## config.mk

```make
export PLATFORM = asap7
export DESIGN_NAME = brick_arbiter_flat
export DESIGN_NICKNAME = d
export VERILOG_FILES = /design/src/rtl/brick_arbiter_pkg.sv /design/src/rtl/brick_arbiter_if.sv /design/src/rtl/brick_arbiter_rr_arbiter.sv /design/src/rtl/brick_arbiter.sv /design/src/flat_wrapper.sv
export SDC_FILE = /design/constraint.sdc
export NUM_CORES = 1
export LEC_CHECK = 0
export BUFFER_PORTS_ARGS = -buffer_cell BUFx2_ASAP7_75t_R
export CORE_MARGIN = 1.2
export CORE_UTILIZATION = 49
export CORNER = WC
export DETAILED_ROUTE_END_ITERATION = 12
export PLACE_DENSITY = 0.8
export SETUP_SLACK_MARGIN = 2.0
export SLEW_MARGIN = 20
export SYNTH_ARGS = -nofsm -noshare
export SYNTH_HDL_FRONTEND = slang
export SYNTH_SLANG_ARGS = --single-unit
```

## constraint.sdc

```tcl
# times in ps, capacitances in fF
create_clock -name clk -period 440 [get_ports clk]
set_clock_uncertainty 10 [all_clocks]
set_input_delay 66 -clock clk [delete_from_list [all_inputs] [get_ports clk]]
set_output_delay 66 -clock clk [all_outputs]
set_load 2 [all_outputs]
```

## src/rtl/brick_arbiter_pkg.sv

```systemverilog
// Shared constants and FSM encoding for the brick-strength RAM arbiter.
// The game controller and brick renderer import the same constants.
package brick_arbiter_pkg;

    localparam int BALL_NUM  = 3;
    localparam int BRICK_NUM = 128;
    localparam int ADDR_W    = 7;
    localparam int STR_W     = 2;

    localparam logic [STR_W-1:0] STR_EMPTY = '0;

    typedef enum logic [1:0] {
        ST_IDLE  = 2'd0,
        ST_READ  = 2'd1,
        ST_CHECK = 2'd2,
        ST_ACK   = 2'd3
    } arb_state_t;

    // Index width for n requesters; a single requester still needs one bit.
    function automatic int idx_w(input int n);
        return (n > 1) ? $clog2(n) : 1;
    endfunction

endpackage

```

## src/rtl/brick_arbiter_if.sv

```systemverilog
// Ball-request and brick-RAM signal bundle; names are relative to the arbiter.
// slave is the arbiter side, master is the requester/RAM side.
interface brick_arbiter_if #(
    parameter int BALL_NUM = brick_arbiter_pkg::BALL_NUM,
    parameter int ADDR_W   = brick_arbiter_pkg::ADDR_W,
    parameter int STR_W    = brick_arbiter_pkg::STR_W
);
    import brick_arbiter_pkg::*;

    logic [BALL_NUM-1:0]        i_req;
    logic [BALL_NUM*ADDR_W-1:0] i_req_addr;
    logic [BALL_NUM-1:0]        o_ack;
    logic                       o_ack_hit;
    logic                       o_destroyed;
    logic                       o_busy;
    logic [ADDR_W-1:0]          o_mem_addr;
    logic                       o_mem_en;
    logic                       o_mem_we;
    logic [STR_W-1:0]           o_mem_wdata;
    logic [STR_W-1:0]           i_mem_rdata;

    modport slave (
        input  i_req,
        input  i_req_addr,
        input  i_mem_rdata,
        output o_ack,
        output o_ack_hit,
        output o_destroyed,
        output o_busy,
        output o_mem_addr,
        output o_mem_en,
        output o_mem_we,
        output o_mem_wdata
    );

    modport master (
        output i_req,
        output i_req_addr,
        output i_mem_rdata,
        input  o_ack,
        input  o_ack_hit,
        input  o_destroyed,
        input  o_busy,
        input  o_mem_addr,
        input  o_mem_en,
        input  o_mem_we,
        input  o_mem_wdata
    );

endinterface

```

## src/rtl/brick_arbiter_rr_arbiter.sv

```systemverilog
// Combinational round-robin picker: first requester at or after i_rr_ptr,
// scanning upward with wrap-around.
module rr_arbiter #(
    parameter  int BALL_NUM = brick_arbiter_pkg::BALL_NUM,
    localparam int IDX_W    = brick_arbiter_pkg::idx_w(BALL_NUM)
) (
    input  logic [BALL_NUM-1:0] i_req,
    input  logic [IDX_W-1:0]    i_rr_ptr,
    output logic                o_gnt_valid,
    output logic [IDX_W-1:0]    o_gnt_idx
);
    import brick_arbiter_pkg::*;

    localparam logic [IDX_W:0] NUM = (IDX_W+1)'(BALL_NUM);

    logic [IDX_W:0]      w_sum  [BALL_NUM];
    logic [IDX_W:0]      w_wrap [BALL_NUM];
    logic [IDX_W-1:0]    w_cand [BALL_NUM];
    logic [BALL_NUM-1:0] w_hit;

    // Candidate gi is the requester sitting gi places after the pointer.
    generate
        for (genvar gi = 0; gi < BALL_NUM; gi++) begin : g_cand
            assign w_sum[gi]  = {1'b0, i_rr_ptr} + (IDX_W+1)'(gi);
            assign w_wrap[gi] = (w_sum[gi] >= NUM) ? (w_sum[gi] - NUM) : w_sum[gi];
            assign w_cand[gi] = w_wrap[gi][IDX_W-1:0];
            assign w_hit[gi]  = i_req[w_cand[gi]];
        end
    endgenerate

    // Scanning downward lets the nearest candidate overwrite farther ones.
    always_comb begin
        o_gnt_valid = 1'b0;
        o_gnt_idx   = '0;
        for (int k = BALL_NUM - 1; k >= 0; k--) begin
            if (w_hit[k]) begin
                o_gnt_valid = 1'b1;
                o_gnt_idx   = w_cand[k];
            end
        end
    end

endmodule

```

## src/rtl/brick_arbiter.sv

```systemverilog
// Serialises ball collision requests into read-check-decrement transactions
// on the single-port brick-strength RAM, acking each ball with a hit flag.
module brick_arbiter #(
    parameter int BALL_NUM  = brick_arbiter_pkg::BALL_NUM,
    parameter int BRICK_NUM = brick_arbiter_pkg::BRICK_NUM,
    parameter int ADDR_W    = brick_arbiter_pkg::ADDR_W,
    parameter int STR_W     = brick_arbiter_pkg::STR_W
) (
    input  logic           clk,
    input  logic           rst,
    brick_arbiter_if.slave bus
);
    import brick_arbiter_pkg::*;

    localparam int               IDX_W    = idx_w(BALL_NUM);
    localparam logic [ADDR_W:0]  LIMIT    = (ADDR_W+1)'(BRICK_NUM);
    localparam logic [IDX_W-1:0] LAST_IDX = IDX_W'(BALL_NUM - 1);
    localparam logic [STR_W-1:0] STR_ONE  = STR_W'(1);

    arb_state_t          r_state;
    arb_state_t          w_state_next;
    logic [IDX_W-1:0]    r_rr_ptr;
    logic [IDX_W-1:0]    r_gnt_idx;
    logic [ADDR_W-1:0]   r_addr;
    logic                r_hit;
    logic                r_destroyed;

    logic                w_gnt_valid;
    logic [IDX_W-1:0]    w_gnt_idx;
    logic [ADDR_W-1:0]   w_addr_arr [BALL_NUM];
    logic [ADDR_W-1:0]   w_gnt_addr;
    logic                w_gnt_in_range;
    logic                w_rdata_nz;
    logic [BALL_NUM-1:0] w_ack_vec;

    rr_arbiter #(
        .BALL_NUM (BALL_NUM)
    ) u_rr_arbiter (
        .i_req       (bus.i_req),
        .i_rr_ptr    (r_rr_ptr),
        .o_gnt_valid (w_gnt_valid),
        .o_gnt_idx   (w_gnt_idx)
    );

    generate
        for (genvar gi = 0; gi < BALL_NUM; gi++) begin : g_ball
            assign w_addr_arr[gi] = bus.i_req_addr[gi*ADDR_W +: ADDR_W];
            assign w_ack_vec[gi]  = (r_gnt_idx == IDX_W'(gi));
        end
    endgenerate

    assign w_gnt_addr     = w_addr_arr[w_gnt_idx];
    assign w_gnt_in_range = ({1'b0, w_gnt_addr} < LIMIT);
    assign w_rdata_nz     = (bus.i_mem_rdata != STR_EMPTY);

    always_ff @(posedge clk or posedge rst) begin
        if (rst) begin
            r_state <= ST_IDLE;
        end else begin
            r_state <= w_state_next;
        end
    end

    // Out-of-range addresses skip the RAM entirely and ack as a miss.
    always_comb begin
        w_state_next = r_state;
        case (r_state)
            ST_IDLE: begin
                if (w_gnt_valid) begin
                    w_state_next = w_gnt_in_range ? ST_READ : ST_ACK;
                end
            end
            ST_READ:  w_state_next = ST_CHECK;
            ST_CHECK: w_state_next = ST_ACK;
            ST_ACK:   w_state_next = ST_IDLE;
            default:  w_state_next = ST_IDLE;
        endcase
    end

    always_comb begin
        bus.o_ack       = '0;
        bus.o_ack_hit   = 1'b0;
        bus.o_mem_addr  = '0;
        bus.o_mem_en    = 1'b0;
        bus.o_mem_we    = 1'b0;
        bus.o_mem_wdata = '0;
        case (r_state)
            ST_READ: begin
                bus.o_mem_en   = 1'b1;
                bus.o_mem_addr = r_addr;
            end
            ST_CHECK: begin
                bus.o_mem_addr = r_addr;
                if (w_rdata_nz) begin
                    bus.o_mem_we    = 1'b1;
                    bus.o_mem_wdata = bus.i_mem_rdata - STR_ONE;
                end
            end
            ST_ACK: begin
                bus.o_ack     = w_ack_vec;
                bus.o_ack_hit = r_hit;
            end
            default: begin
            end
        endcase
    end

    assign bus.o_busy      = (r_state != ST_IDLE);
    assign bus.o_destroyed = r_destroyed;

    always_ff @(posedge clk or posedge rst) begin
        if (rst) begin
            r_rr_ptr    <= '0;
            r_gnt_idx   <= '0;
            r_addr      <= '0;
            r_hit       <= 1'b0;
            r_destroyed <= 1'b0;
        end else begin
            // Only ever high for the single ACK cycle that follows CHECK.
            r_destroyed <= (r_state == ST_CHECK) && (bus.i_mem_rdata == STR_ONE);
            case (r_state)
                ST_IDLE: begin
                    if (w_gnt_valid) begin
                        r_gnt_idx <= w_gnt_idx;
                        r_addr    <= w_gnt_addr;
                        r_hit     <= 1'b0;
                    end
                end
                ST_CHECK: begin
                    r_hit <= w_rdata_nz;
                end
                ST_ACK: begin
                    r_rr_ptr <= (r_gnt_idx == LAST_IDX) ? '0 : (r_gnt_idx + IDX_W'(1));
                end
                default: begin
                end
            endcase
        end
    end

endmodule

```

## src/flat_wrapper.sv

```systemverilog
// flat-port wrapper written by rule: the top's interface ports become plain ports
module brick_arbiter_flat import brick_arbiter_pkg::*;
#(
    parameter int BALL_NUM  = brick_arbiter_pkg::BALL_NUM,
    parameter int BRICK_NUM = brick_arbiter_pkg::BRICK_NUM,
    parameter int ADDR_W    = brick_arbiter_pkg::ADDR_W,
    parameter int STR_W     = brick_arbiter_pkg::STR_W
)
  (clk, rst, bus_i_req, bus_i_req_addr, bus_i_mem_rdata, bus_o_ack, bus_o_ack_hit, bus_o_destroyed, bus_o_busy, bus_o_mem_addr, bus_o_mem_en, bus_o_mem_we, bus_o_mem_wdata);
  brick_arbiter_if #(.BALL_NUM(BALL_NUM), .ADDR_W(ADDR_W), .STR_W(STR_W)) bus_i ();
  input  logic clk;
  input  logic rst;
  input wire logic [$bits(bus_i.i_req)-1:0] bus_i_req;
  input wire logic [$bits(bus_i.i_req_addr)-1:0] bus_i_req_addr;
  input wire logic [$bits(bus_i.i_mem_rdata)-1:0] bus_i_mem_rdata;
  output wire logic [$bits(bus_i.o_ack)-1:0] bus_o_ack;
  output wire logic [$bits(bus_i.o_ack_hit)-1:0] bus_o_ack_hit;
  output wire logic [$bits(bus_i.o_destroyed)-1:0] bus_o_destroyed;
  output wire logic [$bits(bus_i.o_busy)-1:0] bus_o_busy;
  output wire logic [$bits(bus_i.o_mem_addr)-1:0] bus_o_mem_addr;
  output wire logic [$bits(bus_i.o_mem_en)-1:0] bus_o_mem_en;
  output wire logic [$bits(bus_i.o_mem_we)-1:0] bus_o_mem_we;
  output wire logic [$bits(bus_i.o_mem_wdata)-1:0] bus_o_mem_wdata;
  assign bus_i.i_req = bus_i_req;
  assign bus_i.i_req_addr = bus_i_req_addr;
  assign bus_i.i_mem_rdata = bus_i_mem_rdata;
  assign bus_o_ack = bus_i.o_ack;
  assign bus_o_ack_hit = bus_i.o_ack_hit;
  assign bus_o_destroyed = bus_i.o_destroyed;
  assign bus_o_busy = bus_i.o_busy;
  assign bus_o_mem_addr = bus_i.o_mem_addr;
  assign bus_o_mem_en = bus_i.o_mem_en;
  assign bus_o_mem_we = bus_i.o_mem_we;
  assign bus_o_mem_wdata = bus_i.o_mem_wdata;
  brick_arbiter #(.BALL_NUM(BALL_NUM), .BRICK_NUM(BRICK_NUM), .ADDR_W(ADDR_W), .STR_W(STR_W)) u_core (.clk(clk), .rst(rst), .bus(bus_i));
endmodule
```

==> impl_metrics.json, run 1 <==
{
  "cp-end-kind": "output pin",
  "syn_inst": 108,
  "cts_hold_buf": 0,
  "min_period_ps": 418,
  "cts_buffer_depth": 2,
  "cp_top_family": "simple AND/OR/NAND/NOR gates",
  "detail_route.vias_per_cell": 5.65,
  "ios": 45,
  "floorplan.rows": 19,
  "routed-via-count": 1169,
  "grt_max_degree": 16,
  "ys_seq_elements": 15,
  "synth-simple-area-share": 0.231,
  "hold_viol": 0,
  "grt_pass1_vias": 1094,
  "synth-compound-area-share": 0.284,
  "finalCritPeriodShare": 0.950,
  "dieHeight_um": 7.78,
  "fillCellCount": 144,
  "die_area_um2": 60.5,
  "htreeDepth": 1,
  "setup_tns_ps": 0,
  "min_path_cells": 2,
  "cts_num_sinks": 15,
  "crit_arrival_ps": 342,
  "synthXorXnorAreaFrac": 0,
  "p_total_uw": 197,
  "m3_length_um": 127,
  "grt_use_total": 0.0609,
  "critPathRequiredTime_ps": 364,
  "setup.worst_path.class": "reg -> out",
  "grt_overflow": 0,
  "ant_nets": 0,
  "leakage_nw": 186,
  "avgSynthCellArea_um2": 0.131,
  "dr_wl_m4_um": 45,
  "peakVddDrop_uv": 5380,
  "maxCapViolCount": 0,
  "cp_slowest_cell": "DFFASRHQNx1",
  "m2_length_um": 103,
  "routabilityCongestion": 0.486,
  "finalSetupViolations": 0,
  "clockRootBuffer": "BUFx2",
  "yosysWarnings": 1,
  "clkLatencyLatePin_ps": 62,
  "critPathLaunchType": "register",
  "drc": 0,
  "reg2regPathDepth": 5,
  "clk_pin_slew_ps": 42,
  "crit_fanout": 8,
  "dr.pass1.iters": 4,
  "synth_cell_types": 21,
  "wirelength_um": 299,
  "critical_path.cell_chain": "INVx1, AND2x2, NOR2x2, NOR2x1, BUFx2",
  "synthesis.area_um2": 14.2,
  "yosysSeqAreaShare": 0.401,
  "wl_per_cell_um": 1.44,
  "grt_first_pass_wirelength_um": 475,
  "timing.fmax_ghz": 2.39,
  "port-buffer-count": 44,
  "worstHoldPathType": "in -> reg",
  "diodes": 0,
  "cts_resized": 0,
  "tightest_slew_ps": 200,
  "drive_above_1_share": 0.479,
  "slowest_delay_ps": 99,
  "synth_fa_ha_area_frac": 0,
  "cts_buffers": 3,
  "cp.depth": 5,
  "p_per_area_mw_per_mm2": 10200,
  "synth_comb_area_leader": "compound AO/OA/AOI/OAI gates",
  "postCtsSetupRepairBufs": 0,
  "status": "complete, no violations",
  "area_growth_pct": 36.2,
  "cp_num_buf_inv": 2,
  "die_x_um": 7.78,
  "slew_violations": 0,
  "relSlewSlack": 0.374,
  "rsz0062_at_grt": "no",
  "fp.coreArea_um2": 27.1,
  "final_nets": 198,
  "start_util": 0.522,
  "dp_hpwl_um": 260,
  "drtIter0Drc": 26,
  "cts_tree": "built"
}
cells by family (layout without fill, tap and decap cells):
logic type,after synthesis,count (layout)
DFF,15,15
AOI/OAI and AO/OA,33,33
other,1,15
buffers and inverters,23,70
and+or+nand+nor,36,36
cell type report:
cell class                 instances  area [um^2]  share of cell area
multi-input combinational         69         7.30               0.378
sequential                        15         5.69               0.295
timing repair buffer              46         3.35               0.174
tap                               38         1.11              0.0574
inverter                          20        0.904              0.0468
tie                               15        0.656              0.0340
clock buffer                       4        0.292              0.0151
flip-flops by register name, summed over array words and instances, names as in the netlist:
| signal | count |
|---|---|
| u_core.bus.o_destroyed | 1 |
| u_core.r_addr | 7 |
| u_core.r_gnt_idx | 2 |
| u_core.r_hit | 1 |
| u_core.r_rr_ptr | 2 |
| u_core.r_state | 2 |
cells in the final DEF, fill, tap and decap left out, types with 3 or more instances in the layout:
cell	count
AND3x1	7
AO221x1	7
INVx1	19
DFFASRHQNx1	15
OA21x2	9
OR3x1	3
AND2x2	9
BUFx2	50
NOR2x1	11
TIEHIx1	15
AO21x1	6
AO22x2	7
worst register-to-register path, stage by stage (launching register included):
cell and delay, ps:
DFFASRHQNx1 114, INVx3 27, AO21x1 37, AO221x2 61, AO221x1 50, AO22x2 33
Yosys cell counts (all sizes together):
cell type	n	area, um^2
INV	20	0.904
DFFASRHQN	15	5.69
NOR2	12	1.11
AND2	9	0.787
OA21	9	0.919
AO221	8	1.18
AND3	7	0.612
AO22	7	1.02
AO21	6	0.525
BUF	3	0.233
OR3	3	0.262
AOI21	2	0.233
NAND2	2	0.175
OR2	2	0.175
NAND3	1	0.160
OA22	1	0.146
TIEHI	1	0.0437
final timing paths:
kind                                    start                      to  slack (ps)
setup / recovery            u_core.r_state[1]       bus_o_mem_addr[3]          22
min in group asynchronous                 rst       u_core.r_state[1]          36
max in group asynchronous                 rst       u_core.r_state[0]         339
hold reg to reg              u_core.r_addr[1]        u_core.r_addr[1]          99
hold / removal             bus_i_mem_rdata[0]  u_core.bus.o_destroyed          17
setup reg to reg           u_core.r_rr_ptr[1]        u_core.r_addr[4]          81
power breakdown:
group          internal [mW]  leakage (nW)  switching [mW]
clock network        0.00718          3.77         0.00959
logic                 0.0583           148          0.0597
registers             0.0516          34.0          0.0105
total                  0.117           186          0.0798
through the flow:
stage,cell area (um^2),util,setup slack (ps),hold slack [ps],cells
floorplan,14.8,-,102,57.6,122
global placement,19.0,0.700,91.0,89.8,203
detailed placement,19.0,0.700,87.3,92.5,203
CTS,19.3,0.711,20.7,16.8,207
global route,19.3,0.711,3.35,15.1,207
finish,19.3,0.711,21.8,17.4,207
per-layer routing:
metal / track usage / vias to the layer above / part of all wire
M1: - / 474 / -
M2: 0.122 / 593 / 0.34
M3: 0.114 / 81 / 0.42
M4: 0.0375 / 21 / 0.15
M5: 0.0285 / 0 / 0.074
M6: 0 / 0 / 0
M7: 0 / - / 0
(Power assumes the default switching activity.)
==> run 2: changes to the inputs <==
Settings changed: ABC_AREA set to 1, CORE_UTILIZATION 49 to 53, PLACE_DENSITY 0.8 to 0.81, SLEW_MARGIN 20 to 0.
==> run 2 against run 1 <==
  * Global-route usage up 1.1 points
  * Synthesized cell count grew 43%
  * Count of clock-buffer cells in the layout did not move
  * Largest cell class unchanged
  * Register-to-register slack worse by 74 ps
  * Final cell count up 31%
  * Critical endpoint is now u_core.r_addr[3]
  * Critical path type is now reg -> reg
  * First-iteration DRC count is 7.7% lower
==> impl_metrics.json, run 2 <==
{
  "cp-end-kind": "register",
  "dr.pass1.iters": 2,
  "cts_buffer_depth": 2,
  "routed-via-count": 1540,
  "timing.fmax_ghz": 2.31,
  "yosysSeqAreaShare": 0.291,
  "routabilityCongestion": 0.500,
  "syn_inst": 154,
  "grt_use_total": 0.0719,
  "final_common_cell": "BUFx2",
  "clkLatencyLatePin_ps": 62,
  "maxCapViolCount": 0,
  "cp_num_buf_inv": 1,
  "worstHoldPathType": "in -> reg",
  "p_per_area_mw_per_mm2": 12400,
  "setup.worst_path.class": "reg -> reg",
  "grt_first_pass_wirelength_um": 652,
  "crit_fanout": 8,
  "fillCellCount": 190,
  "min_path_cells": 2,
  "grt_pass1_vias": 1520,
  "dr_wl_m4_um": 34,
  "avgSynthCellArea_um2": 0.127,
  "dpl_worst_slack_ps": 11.3,
  "crit_arrival_ps": 458,
  "m2_length_um": 136,
  "largest_register": "u_core.r_addr",
  "floorplan.rows": 21,
  "slew_violations": 0,
  "final_cell_mix": "BUFx2 (57), OAI21x1 (26), NOR2x1 (21)",
  "ant_nets": 0,
  "place_inst": 257,
  "drc": 0,
  "cts_buffers": 3,
  "async_flop_share": 1.00,
  "finish.utilization": 0.771,
  "tightest_slew_ps": 206,
  "relSlewSlack": 0.356,
  "reg2reg_slack_ps": 7,
  "fp.coreArea_um2": 34.0,
  "port-buffer-count": 44,
  "yosys.area.top_type_share": 0.291,
  "ios": 45,
  "reg2regPathDepth": 8,
  "critPathRequiredTime_ps": 465,
  "ys_seq_elements": 15,
  "setup_tns_ps": 0,
  "clk_pin_slew_ps": 41,
  "grt_max_degree": 16,
  "dieHeight_um": 8.47,
  "rsz0062_at_grt": "yes",
  "synth_largest_area_cell": "DFFASRHQNx1",
  "largest_register_ffs": 7,
  "synthesis.area_um2": 19.5,
  "cp_slowest_cell": "DFFASRHQNx1",
  "finalNonFillerCells": 272,
  "cp_top_family": "compound AO/OA/AOI/OAI gates",
  "synth.area.top_cells": "DFFASRHQNx1 (29%), OAI21x1 (16%), NOR2x1 (11%), INVx1 (4.9%), NAND2x1 (4.0%)",
  "reg2reg_to": "u_core.r_addr[3]",
  "htreeDepth": 1,
  "wirelength_um": 400,
  "peakVddDrop_uv": 3870,
  "m3_length_um": 205,
  "slowest_delay_ps": 100,
  "min_to": "u_core.bus.o_destroyed",
  "hold_viol": 0,
  "r2r-start": "u_core.r_rr_ptr[0]",
  "detail_route.vias_per_cell": 5.66,
  "yosysWarnings": 1,
  "synthTopCellsByCount": "OAI21x1 (26), NOR2x1 (25), INVx1 (22)",
  "synth_ff_type": "DFFASRHQNx1",
  "critical_path.cell_chain": "BUFx6f, XOR2x2, OAI21x1, NOR2x1, AOI21x1, AND2x2, NOR2x1, OAI21x1",
  "wl_per_cell_um": 1.47,
  "leakage_nw": 268,
  "diodes": 0,
  "min_period_ps": 433,
  "synth_cell_types": 28,
  "grt_overflow": 0,
  "min_from": "bus_i_mem_rdata[0]",
  "finalCritPeriodShare": 0.984,
  "drtIter0Drc": 24,
  "setup_slack_ps": 6.83,
  "clockRootBuffer": "BUFx2",
  "p_total_uw": 324,
  "finalSetupViolations": 0,
  "area_growth_pct": 34.4,
  "drive_above_1_share": 0.448,
  "die_x_um": 8.47,
  "cts_tree": "built",
  "final_nets": 259,
  "start_util": 0.574,
  "dp_hpwl_um": 329,
  "die_area_um2": 71.7,
  "yosys.cell_count.top_type": "OAI21x1",
  "cts_num_sinks": 15,
  "status": "complete, no violations",
  "critPathLaunchType": "register"
}
-- run 2: cell count changes in the layout (fill, tap and decap cells not counted), moves of 4 or more --
cell / change
AO221x1: -7
AO22x2: -7
BUFx2: +7
BUFx3: +5
BUFx6f: +5
NAND2x1: +7
NAND2x2: +4
NOR2x1: +10
NOR2x2: +4
OA21x2: -8
OAI21x1: +26
OR2x2: +5
-- run 2: through the flow --
step / cell area (um^2) / hold WS, ps
global placement: 24.6 / 76.4
detailed placement: 24.6 / 78.1
global route: 26.2 / 11.1
finish: 26.2 / 16.2
floorplan: 20.1 / 58.7
CTS: 25.2 / 14.1
-- run 2: area by class of cell --
type                    count  area, um^2  share of cell area
multi-input cells         108        12.1               0.460
flip-flops and latches     15        5.69               0.217
clock buffers               4       0.292              0.0111
tie cells                  15       0.656              0.0250
well taps                  42        1.22              0.0467
repair buffers             63        5.03               0.192
inverters                  25        1.27              0.0484
-- run 2: metal layers --
metal | track usage | up-vias | part of all wire
M1 | - | 619 | -
M2 | 0.148 | 812 | 0.34
M3 | 0.150 | 80 | 0.51
M4 | 0.0197 | 29 | 0.085
M5 | 0.0342 | 0 | 0.060
M6 | 0 | 0 | 0
M7 | 0 | - | 0
-- run 2: repair_timing --
item,4_1_cts,5_1_grt
gates cloned,0,1
endpoints found under the setup margin,8,10
pin swaps,0,13
setup buffers,3,7
hold buffers,0,0
gates resized for setup,3,10
-- run 2: cells by family after synthesis --
logic type,count (synthesis),share of synthesized area
and+or+nand+nor,70,0.375
AOI/OAI and AO/OA,37,0.216
buffers and inverters,30,0.107
DFF,15,0.291
xor gates and xnor gates,1,0.00822
other,1,0.00224
-- run 2: power by group --
| part | internal, mW | total, mW | switching (mW) |
|---|---|---|---|
| combinational | 0.107 | 0.243 | 0.135 |
| clock | 0.00718 | 0.0169 | 0.00970 |
| sequential | 0.0528 | 0.0639 | 0.0111 |
| total | 0.167 | 0.324 | 0.156 |
-- run 2: worst max-delay path by stage --
stage	endpoint	depth (start not counted)	start	slack [ps]
after floorplan	u_core.r_addr[0]	10	u_core.r_rr_ptr[0]	18
after global placement	u_core.r_addr[6]	8	u_core.r_rr_ptr[1]	16
after detailed placement	u_core.r_addr[3]	8	u_core.r_rr_ptr[0]	11
after CTS	bus_o_mem_we	7	u_core.r_state[0]	4
after global routing	u_core.r_addr[3]	8	u_core.r_rr_ptr[1]	-5
final	u_core.r_addr[3]	8	u_core.r_rr_ptr[0]	7
-- run 2: worst register-to-register path, stage delays in order (launching register included) --
cell and delay (ps):
DFFASRHQNx1 100, BUFx6f 47, XOR2x2 49, OAI21x1 34, NOR2x1 33, AOI21x1 49
AND2x2 47, NOR2x1 18, OAI21x1 18
